<file path="src/rtl/arb_pkg.sv">
// Shared types for the four-way round-robin scheduler: requester count,
// owner index, FSM states and the index-to-grant decoder.
package arb_pkg;

    localparam int N_REQ = 4;

    typedef logic [1:0] owner_idx_t;

    typedef enum logic {
        IDLE = 1'b0,
        OWN  = 1'b1
    } state_t;

    function automatic logic [N_REQ-1:0] onehot4(input owner_idx_t idx);
        onehot4 = 4'b0001 << idx;
    endfunction

endpackage

</file>
<file path="src/rtl/rr_pick4.sv">
// Combinational rotating priority search: first set request bit found
// scanning start, start+1, ... modulo 4.
module rr_pick4
    import arb_pkg::*;
(
    input  logic [N_REQ-1:0] req,
    input  owner_idx_t       start,
    output logic             found,
    output owner_idx_t       idx
);

    owner_idx_t cand_s;

    // Walk the four positions from start; the first hit wins.
    always_comb begin
        found  = 1'b0;
        idx    = start;
        cand_s = start;
        for (int k = 0; k < N_REQ; k++) begin
            cand_s = start + 2'(k);
            if (!found && req[cand_s]) begin
                found = 1'b1;
                idx   = cand_s;
            end else begin
                found = found;
            end
        end
    end

endmodule

</file>
<file path="src/rtl/arb4_rr_sched.sv">
// Round-robin owner selection for a shared 4:1 mux with capped bursts;
// the owner index drives the mux selects directly.
module arb4_rr_sched
    import arb_pkg::*;
#(
    parameter int MAX_BURST = 4
) (
    input  logic             clk,
    input  logic             reset_n,
    input  logic [N_REQ-1:0] req,
    input  logic             last,
    output logic [N_REQ-1:0] grant,
    output logic             sel0,
    output logic             sel1,
    output logic             busy
);

    localparam logic [3:0] MAX_CNT = 4'(MAX_BURST);

    state_t           state_r, state_n;
    owner_idx_t       ptr_r, ptr_n;
    logic [3:0]       cnt_r, cnt_n;
    owner_idx_t       sel_r, sel_n;
    logic [N_REQ-1:0] grant_n;
    logic             busy_n;

    owner_idx_t       owner_s;
    owner_idx_t       start_s;
    owner_idx_t       pick_s;
    logic             found_s;
    logic             release_s;

    assign owner_s = sel_r;
    assign sel0    = sel_r[0];
    assign sel1    = sel_r[1];

    // While owning, the search starts just past the owner so the owner
    // itself is reached last and only re-granted when nobody else asks.
    assign start_s   = (state_r == OWN) ? owner_s + 2'd1 : ptr_r;
    assign release_s = !req[owner_s] || last || (cnt_r == MAX_CNT);

    rr_pick4 u_pick (
        .req   (req),
        .start (start_s),
        .found (found_s),
        .idx   (pick_s)
    );

    // Next-state decode: acquire from idle, hold, hand over or go idle.
    always_comb begin
        state_n = state_r;
        ptr_n   = ptr_r;
        cnt_n   = cnt_r;
        sel_n   = sel_r;
        grant_n = grant;
        busy_n  = busy;
        case (state_r)
            IDLE: begin
                if (found_s) begin
                    state_n = OWN;
                    grant_n = onehot4(pick_s);
                    sel_n   = pick_s;
                    busy_n  = 1'b1;
                    cnt_n   = 4'd1;
                end else begin
                    grant_n = 4'b0000;
                    busy_n  = 1'b0;
                end
            end
            OWN: begin
                if (release_s) begin
                    ptr_n = owner_s + 2'd1;
                    if (found_s) begin
                        grant_n = onehot4(pick_s);
                        sel_n   = pick_s;
                        busy_n  = 1'b1;
                        cnt_n   = 4'd1;
                    end else begin
                        state_n = IDLE;
                        grant_n = 4'b0000;
                        busy_n  = 1'b0;
                    end
                end else if (cnt_r != MAX_CNT) begin
                    cnt_n = cnt_r + 4'd1;
                end else begin
                    cnt_n = cnt_r;
                end
            end
            default: begin
                state_n = IDLE;
                grant_n = 4'b0000;
                busy_n  = 1'b0;
            end
        endcase
    end

    // State and registered outputs; sel keeps the last owner while idle.
    always_ff @(posedge clk or negedge reset_n) begin
        if (!reset_n) begin
            state_r <= IDLE;
            ptr_r   <= 2'd0;
            cnt_r   <= 4'd0;
            sel_r   <= 2'd0;
            grant   <= 4'b0000;
            busy    <= 1'b0;
        end else begin
            state_r <= state_n;
            ptr_r   <= ptr_n;
            cnt_r   <= cnt_n;
            sel_r   <= sel_n;
            grant   <= grant_n;
            busy    <= busy_n;
        end
    end

endmodule

</file>
<file path="config.mk">
export PLATFORM = ihp-sg13g2
export DESIGN_NAME = arb4_rr_sched
export DESIGN_NICKNAME = d
export VERILOG_FILES = /design/src/rtl/arb_pkg.sv /design/src/rtl/rr_pick4.sv /design/src/rtl/arb4_rr_sched.sv
export SDC_FILE = /design/constraint.sdc
export NUM_CORES = 1
export LEC_CHECK = 0
export BUFFER_PORTS_ARGS = -buffer_cell sg13g2_buf_2
export CAP_MARGIN = 0
export CORE_AREA = 17 17 80 83
export CTS_BUF_LIST = sg13g2_buf_4
export DETAILED_ROUTE_END_ITERATION = 7
export DIE_AREA = 0 0 97 100
export PLACE_DENSITY_LB_ADDON = 0.3
export SYNTH_ARGS = -nofsm -noshare
export SYNTH_HDL_FRONTEND = slang
export SYNTH_HIERARCHICAL = 1
export SYNTH_SLANG_ARGS = --single-unit
export TNS_END_PERCENT = 50
</file>
<file path="constraint.sdc">
create_clock -name clk -period 1.5 [get_ports clk]
set_input_delay 0.3 -clock clk [delete_from_list [all_inputs] [get_ports clk]]
set_output_delay 0.3 -clock clk [all_outputs]
set_load 0.01 [all_outputs]
</file>
# [After elaboration in Yosys (flattened, before gate mapping)]
# Cells that the tools add are included.
[classes] order_cmp=5 bitwise_logic=1 addsub=5 muxes=33 n_shift=1 reduce_logical=10 n_eq_ne=4
[ops] cell="$mux 4" count=5
[ops] cell="$pmux 4 s2" count=2
[ops] cell="$lt 2x3->1 const B" count=5
[ops] cell="$mux 1" count=12
[ops] cell="$mux 2" count=6
[ops] cell="$bmux 1 s2" count=5
[ops] cell="$add 2x1->2 const B" count=2
[ops] cell="$add 2x2->2 const B" count=2
[ops] cell="$add 4x1->4 const B" count=1
[ops] cell="$eq 4x3->1 const B" count=1
[ops] cell="$logic_not 1->1" count=4
[ops] cell="$ne 4x3->1 const B" count=1
[ops] cell="$pmux 1 s2" count=2
[ops] cell="$pmux 2 s2" count=1
[ops] cell="$shl 1x2->4 const A" count=1
[ops] cell="$logic_and 1x1->1" count=3
[ops] cell="$ne 3x1->1 const B" count=1
[ops] cell="$logic_or 1x1->1" count=2
[ops] cell="$ne 2x1->1 const B" count=1
[ops] cell="$reduce_and 2->1" count=1
[ops] cell="$not 1->1" count=1
[word_totals] register_bits=14 elab_cells=65

# [Longest topological paths before layout]
# Gate-level depths: netlist (run 1).
[logic_depth] depth_word=18 depth_mapped=8 ltp_nobuf=8

# [Cells and area by module]
# The synthesis (run 1) kept the hierarchy.
[by_module_without_submodules] mod="arb4_rr_sched" instances=1 area_per_inst_um2=1331.7 cells_per_inst=67
[by_module_without_submodules] mod="rr_pick4" instances=1 area_per_inst_um2=175.9 cells_per_inst=19

# [Least setup slack after synthesis (run 1)]
# Ideal clock, no wire load.
[synth_path] path_type="register to register" from="register sel_r[1], in the netlist owner_s[1]" to="register grant[1]" arrival_time_ns=1.156 n_path_buf=0 synth_period_minus_slack_ns=1.275 setup_slack_ns=0.225 path_stages_with_launch=9 cell_sequence="dfrbpq_1 -> xor2_1 -> mux2_1 -> nand2b_1 -> o21ai_1 -> a221oi_1 -> and2_1 -> nor2b_1 -> mux2_1"
[synth_between] elab_chain_cells=18 word_cells_on_any_way=36 cone_classes="add/sub: 4; eq/ne: 1; shift: 1; mux: 21; reduce/logical: 9"
[synth_lines] item="start: declaration" line="arb4_rr_sched.sv:23" rtl="owner_idx_t sel_r, sel_n;"
[synth_lines] item="start signal: assignment" line="arb4_rr_sched.sv:110" rtl="sel_r <= sel_n;"
[synth_lines] item="$add 2x1->2 (*)" line="arb4_rr_sched.sv:39" rtl="assign start_s = (state_r == OWN) ? owner_s + 2'd1 : ptr_r;"
[synth_lines] item="$mux 2 (*)" line="arb4_rr_sched.sv:39"
[synth_lines] item="via start_s[1]" line="arb4_rr_sched.sv:28" rtl="owner_idx_t start_s;"
[synth_lines] item="parallel branches: the longest is 11 deep, another holds $add 2x1->2"
[synth_lines] item="$mux 2 (*)" line="rr_pick4.sv:21" rtl="if (!found && req[cand_s]) begin"
[synth_lines] item="via pick_s[0]" line="arb4_rr_sched.sv:29" rtl="owner_idx_t pick_s;"
[synth_lines] item="$shl 1x2->4 (*)" line="arb_pkg.sv:15" rtl="onehot4 = 4'b0001 << idx;"
[synth_lines] item="$mux 4 (*)" line="arb4_rr_sched.sv:59, arb4_rr_sched.sv:73"
[synth_lines] item="$mux 4" line="arb4_rr_sched.sv:71" rtl="if (release_s) begin"
[synth_lines] item="$pmux 4 s2 (*)" line="arb4_rr_sched.sv:57" rtl="case (state_r)"
[synth_lines] item="end signal: assignment" line="arb4_rr_sched.sv:111" rtl="grant <= grant_n;"
[synth_lines] item="end: declaration" line="arb4_rr_sched.sv:12" rtl="output logic [N_REQ-1:0] grant,"
# Mark *: on every way through the listed nets, which the timed path passes. The select of a mux whose other input is x is not followed.
# A chain may end at the register's enable or synchronous reset.

# [Worst setup path in the final report (run 1)]
# Same ends and word-level chain as after synthesis.

==> impl_metrics.env, run 1 <==
export IMPL_status="finished, final reports clean"
export IMPL_combPwrFrac_pct=40.8
export IMPL_place_gp_congestion=0.456
export IMPL_ys_types=24
export IMPL_nets=116
export IMPL_postRouteAntennaNets=0
export IMPL_r2r_end="grant[1]"
export IMPL_p_seq_share_pct=49.7
export IMPL_wirelength_mm=2.38
export IMPL_sw_frac_of_total_pct=26.0
export IMPL_arrival_ps=1440
export IMPL_ys_seq_area_share_pct=45.5
export IMPL_grt_usage_pct=3.83
export IMPL_cts_max_level=1
export IMPL_drive_above_1_share_pct=26.2
export IMPL_grt_max_degree=9
export IMPL_drc=0
export IMPL_worstHoldPathCells=1
export IMPL_die_h_um=100
export IMPL_wl_metal3_mm=1.16
export IMPL_n_antenna_cell=0
export IMPL_cp_startpoint="owner_s[1]"
export IMPL_coreArea_um2=3770
export IMPL_netlist_area_um2=1510
export IMPL_clock_sinks=14
export IMPL_taps=0
export IMPL_tightestPinTransition_ps=254
export IMPL_p_sw_uw=394
export IMPL_hold_viol=0
export IMPL_startpoint_type="register"
export IMPL_drt_iter0_drc=59
export IMPL_numCtsBuffers=3
export IMPL_clk_latency_ps=170
export IMPL_synth_top_area_share_pct=45.5
export IMPL_yosysWarnings=4
export IMPL_min_from="ptr_r[0]"
export IMPL_grt_pass1_wl_mm=4.04
export IMPL_root_buffer="buf_4"
export IMPL_route_vias_total=674
export IMPL_reg2reg_slack_ps=120
export IMPL_ys_ff_latch=14
export IMPL_r2r_start="owner_s[1]"
export IMPL_detail_route_vias_per_cell=6.30
export IMPL_hold_end="ptr_r[0]"
export IMPL_cp_data_required_time_ps=1560
export IMPL_final_max_slew_viol_count=0
export IMPL_crit_path_end_kind="register"
export IMPL_pwr_density_cell_nw_per_um2=886
export IMPL_ir_drop_mv=6.46
export IMPL_rr_worst_depth=8
export IMPL_overflow=0
export IMPL_hp_class="register to register"
export IMPL_finalCriticalPeriod_ps=1380
export IMPL_finalSetupViolCount=0
export IMPL_firstDrtPassIters=4
export IMPL_cts_hold_buf=0
export IMPL_slew_headroom_pct=89.9
export IMPL_port_buffers=13
export IMPL_synthCells=86
export IMPL_synth_area_leader_cell="dfrbpq_1"
export IMPL_cp_max_fo=6
export IMPL_initial_core_util_pct=40.0
export IMPL_fmax_ghz=0.726
export IMPL_row_count=16
export IMPL_cts_buffer_depth=2
export IMPL_die_area_um2=9700
export IMPL_syn_num_nets=93
export IMPL_wl_metal2_mm=1.18
export IMPL_syn_avg_cell_area_um2=17.5
export IMPL_path_class="register to register"
export IMPL_cts_tree="built"
export IMPL_pwr_share_clk_pct=9.5
export IMPL_dpl_hpwl_mm=1.91
export IMPL_drv_fanout=0
export IMPL_areaGrowthSynthToFinish_pct=13.4
export IMPL_dr_wl_metal4_um=40
export IMPL_fin_skew_ps=3.37
export IMPL_synth_top_cells_by_area="dfrbpq_1 (45%), mux2_1 (18%), o21ai_1 (4.8%)"
export IMPL_tns_ps=0
export IMPL_maxCapViolations=0
export IMPL_p_int_uw=1120
export IMPL_die_w_um=97
export IMPL_wl_per_cell_um=22.2
export IMPL_io_pins=14
export IMPL_final_cell_mix="mux2_1 (13), buf_2 (13), dfrbpq_1 (12), o21ai_1 (8)"
export IMPL_grt_pass1_vias=720
export IMPL_antenna_found_initial=0
export IMPL_whs_ps=324
export IMPL_fin_crit_sh_pct=91.8
export IMPL_p_leak_uw=0.137
export IMPL_clk_pin_slew_ps=50
layer usage:
layer	global-route usage [%]	vias up	share of wire, %
Metal2	9.11	309	49
Metal5	0	-	0
Metal4	0	0	1.7
Metal3	6.57	14	49
Metal1	-	351	-
power by group through the flow:
stage / sequential, uW / clock, uW / combinational (uW)
3_3_place_gp: 751 / 0 / 564
5_1_grt: 766 / 158 / 687
2_1_floorplan: 754 / 0 / 435
4_1_cts: 751 / 148 / 573
6_report: 753 / 144 / 618
3_5_place_dp: 758 / 0 / 568
synth_stat cells (all sizes together):
library cell / n
mux2: 16
dfrbpq: 14
nor2b: 8
o21ai: 8
inv: 7
nor2: 6
and2: 4
a21oi: 3
a22oi: 3
nand2b: 3
nor3: 2
or2: 2
xnor2: 2
xor2: 2
a21o: 1
a221oi: 1
buf: 1
nand2: 1
nand3: 1
or3: 1
what timing repair did:
item | 4_1_cts | 5_1_grt
setup buffers | 0 | 4
setup endpoints to repair | 0 | 3
resized for setup | 0 | 6
endpoints found under the hold margin | 0 | 0
critical path, cell delays in order, from the launching register on:
cell	delay [ps]
dfrbpq_2	220
xor2_1	130
mux2_2	160
nand2b_1	80
o21ai_1	50
a221oi_1	240
and2_2	180
nor2b_1	100
mux2_1	100
flip-flops by register name (all words and copies together), names as in the netlist:
register	cells
owner_s	2
state_r	1
grant	4
busy	1
cnt_r	4
ptr_r	2
cells by family (layout without fill, tap and decap cells):
family                 Yosys count  count (layout)  synth area share, %
flip-flops                      14              14                 45.5
XOR/XNOR                         4               4                 3.85
AO/OA/AOI/OAI                   16              16                 10.7
multiplexers                    16              16                 19.4
buffers and inverters            8              29                 3.49
AND/OR/NAND/NOR                 28              28                 17.1
how the worst max path moves through the flow:
| stage | end | depth (start not counted) | slack, ps |
|---|---|---|---|
| finish | grant[1] | 8 | 120 |
| global route | grant[1] | 8 | -4 |
| CTS | grant[1] | 8 | 80 |
| detailed placement | grant[1] | 8 | 100 |
| global placement | grant[1] | 8 | 170 |
| floorplan | grant[1] | 8 | 230 |
area by class of cell:
type | instances | area (um^2)
Clock buffer | 3 | 43.5
Inverter | 7 | 39.9
Multi-Input combinational cell | 64 | 775
Sequential cell | 14 | 689
Fill cell | 237 | 2060
Timing Repair Buffer | 19 | 161
metrics by stage:
| step | setup WS, ps | cell area (um^2) | total power, uW | std cells | utilization (%) |
|---|---|---|---|---|---|
| 5_1_grt | -4.39 | 1710 | 1610 | 107 | 45.3 |
| 3_3_place_gp | 175 | 1630 | 1310 | 100 | 43.1 |
| 2_1_floorplan | 225 | 1510 | 1190 | 86 | - |
| 6_report | 122 | 1710 | 1510 | 107 | 45.3 |
| 3_5_place_dp | 95.3 | 1630 | 1330 | 100 | 43.1 |
| 4_1_cts | 76.7 | 1670 | 1470 | 103 | 44.2 |
Power figures use the tool's default switching activity.
==> inputs of run 2 (changes only) <==
--- a/config.mk
+++ b/config.mk
@@ -5,6 +5,7 @@
 export SDC_FILE = /design/constraint.sdc
 export NUM_CORES = 1
 export LEC_CHECK = 0
+export ABC_AREA = 1
 export BUFFER_PORTS_ARGS = -buffer_cell sg13g2_buf_2
 export CAP_MARGIN = 0
 export CORE_AREA = 17 17 80 83
==> constraint.sdc (replaced) <==
create_clock -name clk -period 1.7 [get_ports clk]
set_input_delay 0.34 -clock clk [delete_from_list [all_inputs] [get_ports clk]]
set_output_delay 0.34 -clock clk [all_outputs]
set_load 0.01 [all_outputs]
==> run 2 against run 1 <==
Wire length up 34%. Sequential cell count unchanged. Via count up 43%. Final cell count up 61%. Die area unchanged. Synthesized cell count up 65%. Critical endpoint unchanged. Largest cell class unchanged.
==> impl_metrics.env, run 2 <==
export IMPL_cp_max_fo=6
export IMPL_nets=181
export IMPL_grt_pass1_vias=931
export IMPL_layout_commonest_cell="nand2_1"
export IMPL_postRouteAntennaNets=0
export IMPL_synth_top_area_share_pct=38.4
export IMPL_hold_viol=0
export IMPL_taps=0
export IMPL_fin_skew_ps=4.96
export IMPL_cts_tree="built"
export IMPL_coreArea_um2=3770
export IMPL_firstDrtPassIters=4
export IMPL_final_max_slew_viol_count=0
export IMPL_yosysMostFrequentCell="nand2_1"
export IMPL_fmax_ghz=0.613
export IMPL_ys_types=23
export IMPL_die_area_um2=9700
export IMPL_dpl_hpwl_mm=2.48
export IMPL_final_cell_mix="nand2_1 (39), inv_1 (19), buf_2 (16), nand3_1 (12), buf_1 (12)"
export IMPL_final_cell_area_um2=2040
export IMPL_synth_top_cells_by_area="dfrbpq_1 (38%), nand2_1 (17%), inv_1 (6.1%)"
export IMPL_place_gp_congestion=0.455
export IMPL_clock_sinks=14
export IMPL_maxCapViolations=0
export IMPL_cts_hold_buf=0
export IMPL_wl_per_cell_um=18.6
export IMPL_row_count=16
export IMPL_synth_area_leader_cell="dfrbpq_1"
export IMPL_port_buffers=13
export IMPL_drt_iter0_drc=76
export IMPL_status="finished, final reports clean"
export IMPL_startpoint_type="register"
export IMPL_io_pins=14
export IMPL_fin_crit_sh_pct=96.0
export IMPL_crit_path_end_kind="register"
export IMPL_die_w_um=97
export IMPL_wirelength_mm=3.20
export IMPL_slew_headroom_pct=91.0
export IMPL_detail_route_vias_per_cell=5.62
export IMPL_grt_pass1_wl_mm=5.21
export IMPL_finalSetupViolCount=0
export IMPL_cts_max_level=1
export IMPL_path_cells="xor2_1 -> nand2_1 -> o21ai_1 -> xnor2_1 -> nand2_1 -> nand2_2 -> nor2b_2 -> and2_1 -> nand2b_1 -> inv_2 -> nor2_2 -> nand2_2 -> o21ai_1"
export IMPL_ys_seq_area_share_pct=38.4
export IMPL_seqCellArea_um2=691
export IMPL_finalCriticalPeriod_ps=1630
export IMPL_antenna_found_initial=0
export IMPL_root_buffer="buf_4"
export IMPL_die_h_um=100
export IMPL_route_vias_total=967
export IMPL_drive_above_1_share_pct=25.0
export IMPL_synthCells=142
export IMPL_cp_data_required_time_ps=1750
export IMPL_clk_pin_slew_ps=50
export IMPL_cpMaxStageDelayCell="xnor2_1"
export IMPL_utilization_pct=54.1
export IMPL_ys_ff_latch=14
export IMPL_drv_fanout=0
export IMPL_largestRegisters="cnt_r: 4 flops, grant: 4 flops"
export IMPL_tns_ps=0
export IMPL_synth_common_cells="nand2_1 (43), inv_1 (20), dfrbpq_1 (14)"
export IMPL_n_antenna_cell=0
export IMPL_multiInputGateArea_um2=929
export IMPL_fillers=232
export IMPL_areaGrowthSynthToFinish_pct=14.3
export IMPL_grt_usage_pct=4.95
export IMPL_whs_ps=301
export IMPL_syn_avg_cell_area_um2=12.6
export IMPL_yosysWarnings=4
export IMPL_netlist_area_um2=1790
export IMPL_numCtsBuffers=3
export IMPL_placedInstanceArea_um2=1900
export IMPL_hp_class="register to register"
export IMPL_grt_max_degree=9
export IMPL_synth_ff_type="dfrbpq_1"
export IMPL_arrival_ps=1680
export IMPL_syn_num_nets=149
export IMPL_clk_latency_ps=180
export IMPL_initial_core_util_pct=47.4
export IMPL_path_class="register to register"
export IMPL_rsz0062_at_grt="yes"
export IMPL_max_stage_delay_ps=240
export IMPL_cts_buffer_depth=2
export IMPL_drc=0
export IMPL_tightestPinTransition_ps=227
export IMPL_overflow=0
==> run 2: path summary, 6_finish.rpt <==
check	slack, ps	to	start	cells after the start
worst min register to register	300	grant[3]	grant[3]	2
worst min-delay path	300	grant[3]	grant[3]	2
worst max register to register	70	grant[1]	owner_s[1]	13
worst max-delay path	70	grant[1]	owner_s[1]	13
max in group asynchronous	1020	ptr_r[0]	reset_n	2
min in group asynchronous	410	grant[0]	reset_n	1
==> run 2: through the flow <==
stage | cells | worst slack, ps
after floorplan | 142 | 108
after detailed placement | 159 | 5.42
final | 172 | 68.8
after global placement | 159 | 106
after CTS | 166 | 30.3
after global routing | 172 | -76.3
==> run 2: routing by layer <==
metal | GRT usage [%] | wire length (um) | up-vias
Metal3 | 7.67 | 1390 | 24
Metal4 | 0.160 | 152 | 0
Metal2 | 12.7 | 1660 | 432
Metal1 | - | - | 511
Metal5 | 0 | 0 | -
==> run 2: what timing repair did <==
item / CTS / global route
pin swaps: 1 / 9
cloned: 0 / 0
gates resized for setup: 0 / 11
setup buffers: 4 / 6
endpoints found under the hold margin: 0 / 0
setup endpoints to repair: 4 / 12
==> run 2: layout make-up <==
| class | instances | area share, % |
|---|---|---|
| multi-input cells | 104 | 45.5 |
| flip-flops and latches | 14 | 33.8 |
| repair buffers | 28 | 11.4 |
| inverters | 23 | 7.19 |
| clock buffers | 3 | 2.13 |
==> run 2: logic make-up (layout without fill, tap and decap cells) <==
family          Yosys count  in the layout  share of synthesized area (%)
flops                    14             14                           38.4
simple gates             83             83                           38.6
compound gates           17             17                           9.14
xor+xnor                  4              4                           3.25
buf+inv                  24             54                           10.7
==> run 2: critical path: cells and delay by family (launching register included) <==
family | cells | cell delay (ps)
AOI/OAI and AO/OA | 2 | 230
DFF | 1 | 210
xor gates and xnor gates | 2 | 370
and+or+nand+nor | 8 | 640
buffers and inverters | 1 | 50
Power of run 2 is not shown: default switching activity piles up to over one toggle a cycle in this logic, so the estimate is an artifact.
==> inputs of run 3 (changes only) <==
--- a/config.mk
+++ b/config.mk
@@ -5,7 +5,6 @@
 export SDC_FILE = /design/constraint.sdc
 export NUM_CORES = 1
 export LEC_CHECK = 0
-export ABC_AREA = 1
 export BUFFER_PORTS_ARGS = -buffer_cell sg13g2_buf_2
 export CAP_MARGIN = 0
 export CORE_AREA = 17 17 80 83
==> run 3 against run 2 <==
Critical endpoint unchanged. Via count shrank 33%. Count of clock-buffer cells in the layout is the same. Register-to-register slack gained 230 ps. Hold slack gained 23 ps. Non-clock buffer count shrank 14. First-iteration DRC count shrank 67%. Critical path type unchanged. Sequential cell count is the same.
==> impl_metrics.env, run 3 (synthesized netlist as in run 1, its figures left out) <==
export IMPL_grt_metal3_usage_pct=6.61
export IMPL_io_pins=14
export IMPL_arrival_ps=1470
export IMPL_use_metal2_pct=9.11
export IMPL_tns_ps=0
export IMPL_final_cell_mix="mux2_1 (15), dfrbpq_1 (14), buf_2 (13), o21ai_1 (8), inv_1 (7)"
export IMPL_cts_tree="built"
export IMPL_cp_max_fo=6
export IMPL_cts_max_level=1
export IMPL_path_class="register to register"
export IMPL_p_seq_share_pct=50.9
export IMPL_hold_viol=0
export IMPL_overflow=0
export IMPL_taps=0
export IMPL_row_count=16
export IMPL_p_sw_uw=343
export IMPL_finalCriticalPeriod_ps=1400
export IMPL_clk_pin_slew_ps=50
export IMPL_p_leak_uw=0.141
export IMPL_p_total_uw=1290
export IMPL_cts_hold_buf=0
export IMPL_antenna_found_initial=0
export IMPL_grt_busiest_layer="Metal2"
export IMPL_ir_drop_mv=5.36
export IMPL_drv_fanout=0
export IMPL_route_vias_total=644
export IMPL_drt_iter0_drc=25
export IMPL_initial_core_util_pct=40.0
export IMPL_detail_route_vias_per_cell=6.31
export IMPL_postRouteAntennaNets=0
export IMPL_grt_max_degree=9
export IMPL_whs_ps=324
export IMPL_clk_latency_ps=180
export IMPL_finalSetupViolCount=0
export IMPL_layout_commonest_cell="mux2_1"
export IMPL_root_buffer="buf_4"
export IMPL_dpl_hpwl_mm=1.92
export IMPL_cts_resized=0
export IMPL_sw_frac_of_total_pct=26.5
export IMPL_die_w_um=97
export IMPL_fillers=229
export IMPL_wl_per_cell_um=23.6
export IMPL_crit_path_end_kind="register"
export IMPL_nets=111
export IMPL_grt_usage_pct=3.90
export IMPL_n_antenna_cell=0
export IMPL_p_int_uw=950
export IMPL_clock_sinks=14
export IMPL_startpoint_type="register"
export IMPL_pwr_share_clk_pct=10.4
export IMPL_combPwrFrac_pct=38.7
export IMPL_numCtsBuffers=3
export IMPL_largestRegisters="cnt_r: 4 flops, grant: 4 flops"
export IMPL_path_cells="xor2_1 -> mux2_1 -> nand2b_1 -> o21ai_1 -> a221oi_1 -> and2_1 -> nor2b_1 -> mux2_1"
export IMPL_final_max_slew_viol_count=0
export IMPL_metal4_usage_pct=0.266
export IMPL_maxCapViolations=0
export IMPL_areaGrowthSynthToFinish_pct=10.2
export IMPL_postCtsSetupRepairBufs=0
export IMPL_status="finished, final reports clean"
export IMPL_crit_buf_inv=0
export IMPL_grt_pass1_vias=698
export IMPL_place_inst=99
export IMPL_drc=0
export IMPL_rsz0062_at_grt="no"
export IMPL_firstDrtPassIters=4
export IMPL_max_stage_delay_ps=240
export IMPL_die_h_um=100
export IMPL_fin_crit_sh_pct=82.5
export IMPL_place_gp_congestion=0.455
export IMPL_cp_data_required_time_ps=1760
export IMPL_fin_skew_ps=2.22
export IMPL_coreArea_um2=3770
export IMPL_drive_above_1_share_pct=21.6
export IMPL_die_area_um2=9700
export IMPL_cts_buffer_depth=2
export IMPL_slew_headroom_pct=87.0
export IMPL_fmax_ghz=0.713
export IMPL_grt_pass1_wl_mm=3.96
export IMPL_cpMaxStageDelayCell="dfrbpq_1"
export IMPL_tightestPinTransition_ps=326
export IMPL_wirelength_mm=2.40
export IMPL_path_delay_family="simple AND/OR/NAND/NOR gates"
export IMPL_layoutNonFillerInstCount=102
export IMPL_cp_common_cell="mux2_1"
export IMPL_port_buffers=13
export IMPL_pwr_density_cell_nw_per_um2=778
export IMPL_hp_class="register to register"
[run 3: cell types whose count changed in the layout (fill, tap and decap cells not counted), sizes merged, moves of 4 or more]
cell / previous run / this run
nor2b: 3 / 8
nand2: 49 / 1
mux2: 0 / 16
inv: 23 / 7
buf: 31 / 17
nor2: 10 / 6
nand3: 12 / 1
[run 3: power groups by stage]
stage | clock, uW | combinational, uW | sequential, uW
floorplan | 0 | 384 | 665
global placement | 0 | 495 | 663
detailed placement | 0 | 497 | 668
CTS | 138 | 503 | 660
global route | 151 | 557 | 670
finish | 134 | 501 | 658
[run 3: final timing paths]
| kind | from | endpoint | slack (ps) | cells past startpoint |
|---|---|---|---|---|
| setup / recovery | owner_s[1] | grant[1] | 300 | 8 |
| hold / removal | busy | busy | 320 | 1 |
| setup reg to reg | owner_s[1] | grant[1] | 300 | 8 |
| hold reg to reg | busy | busy | 320 | 1 |
| max in group asynchronous | reset_n | cnt_r[1] | 1000 | 2 |
| min in group asynchronous | reset_n | cnt_r[3] | 390 | 1 |
[run 3: routing by layer]
| metal | vias to the layer above | wire length (um) |
|---|---|---|
| Metal5 | - | 8 |
| Metal1 | 340 | - |
| Metal4 | 2 | 47 |
| Metal2 | 288 | 1160 |
| Metal3 | 14 | 1190 |
[run 3: metrics by stage]
stage / setup WS [ps] / cell area [um^2] / util (%)
2_1_floorplan: 425 / 1510 / -
3_3_place_gp: 376 / 1620 / 42.9
3_5_place_dp: 330 / 1620 / 42.9
4_1_cts: 303 / 1660 / 44.0
5_1_grt: 147 / 1660 / 44.0
6_report: 298 / 1660 / 44.0
[run 3: area by class of cell]
class	count	area, um^2	share of cell area (%)
Sequential cell	14	686	41.3
Inverter	7	38.1	2.29
Clock buffer	3	43.5	2.62
Multi-Input combinational cell	64	769	46.3
Timing Repair Buffer	14	125	7.53
[run 3: worst reg2reg max path, stage delays in order (launching register included)]
cell and delay (ps):
dfrbpq_1 240, xor2_1 150, mux2_1 180, nand2b_1 100, o21ai_1 50, a221oi_1 200
and2_1 160, nor2b_1 110, mux2_1 100
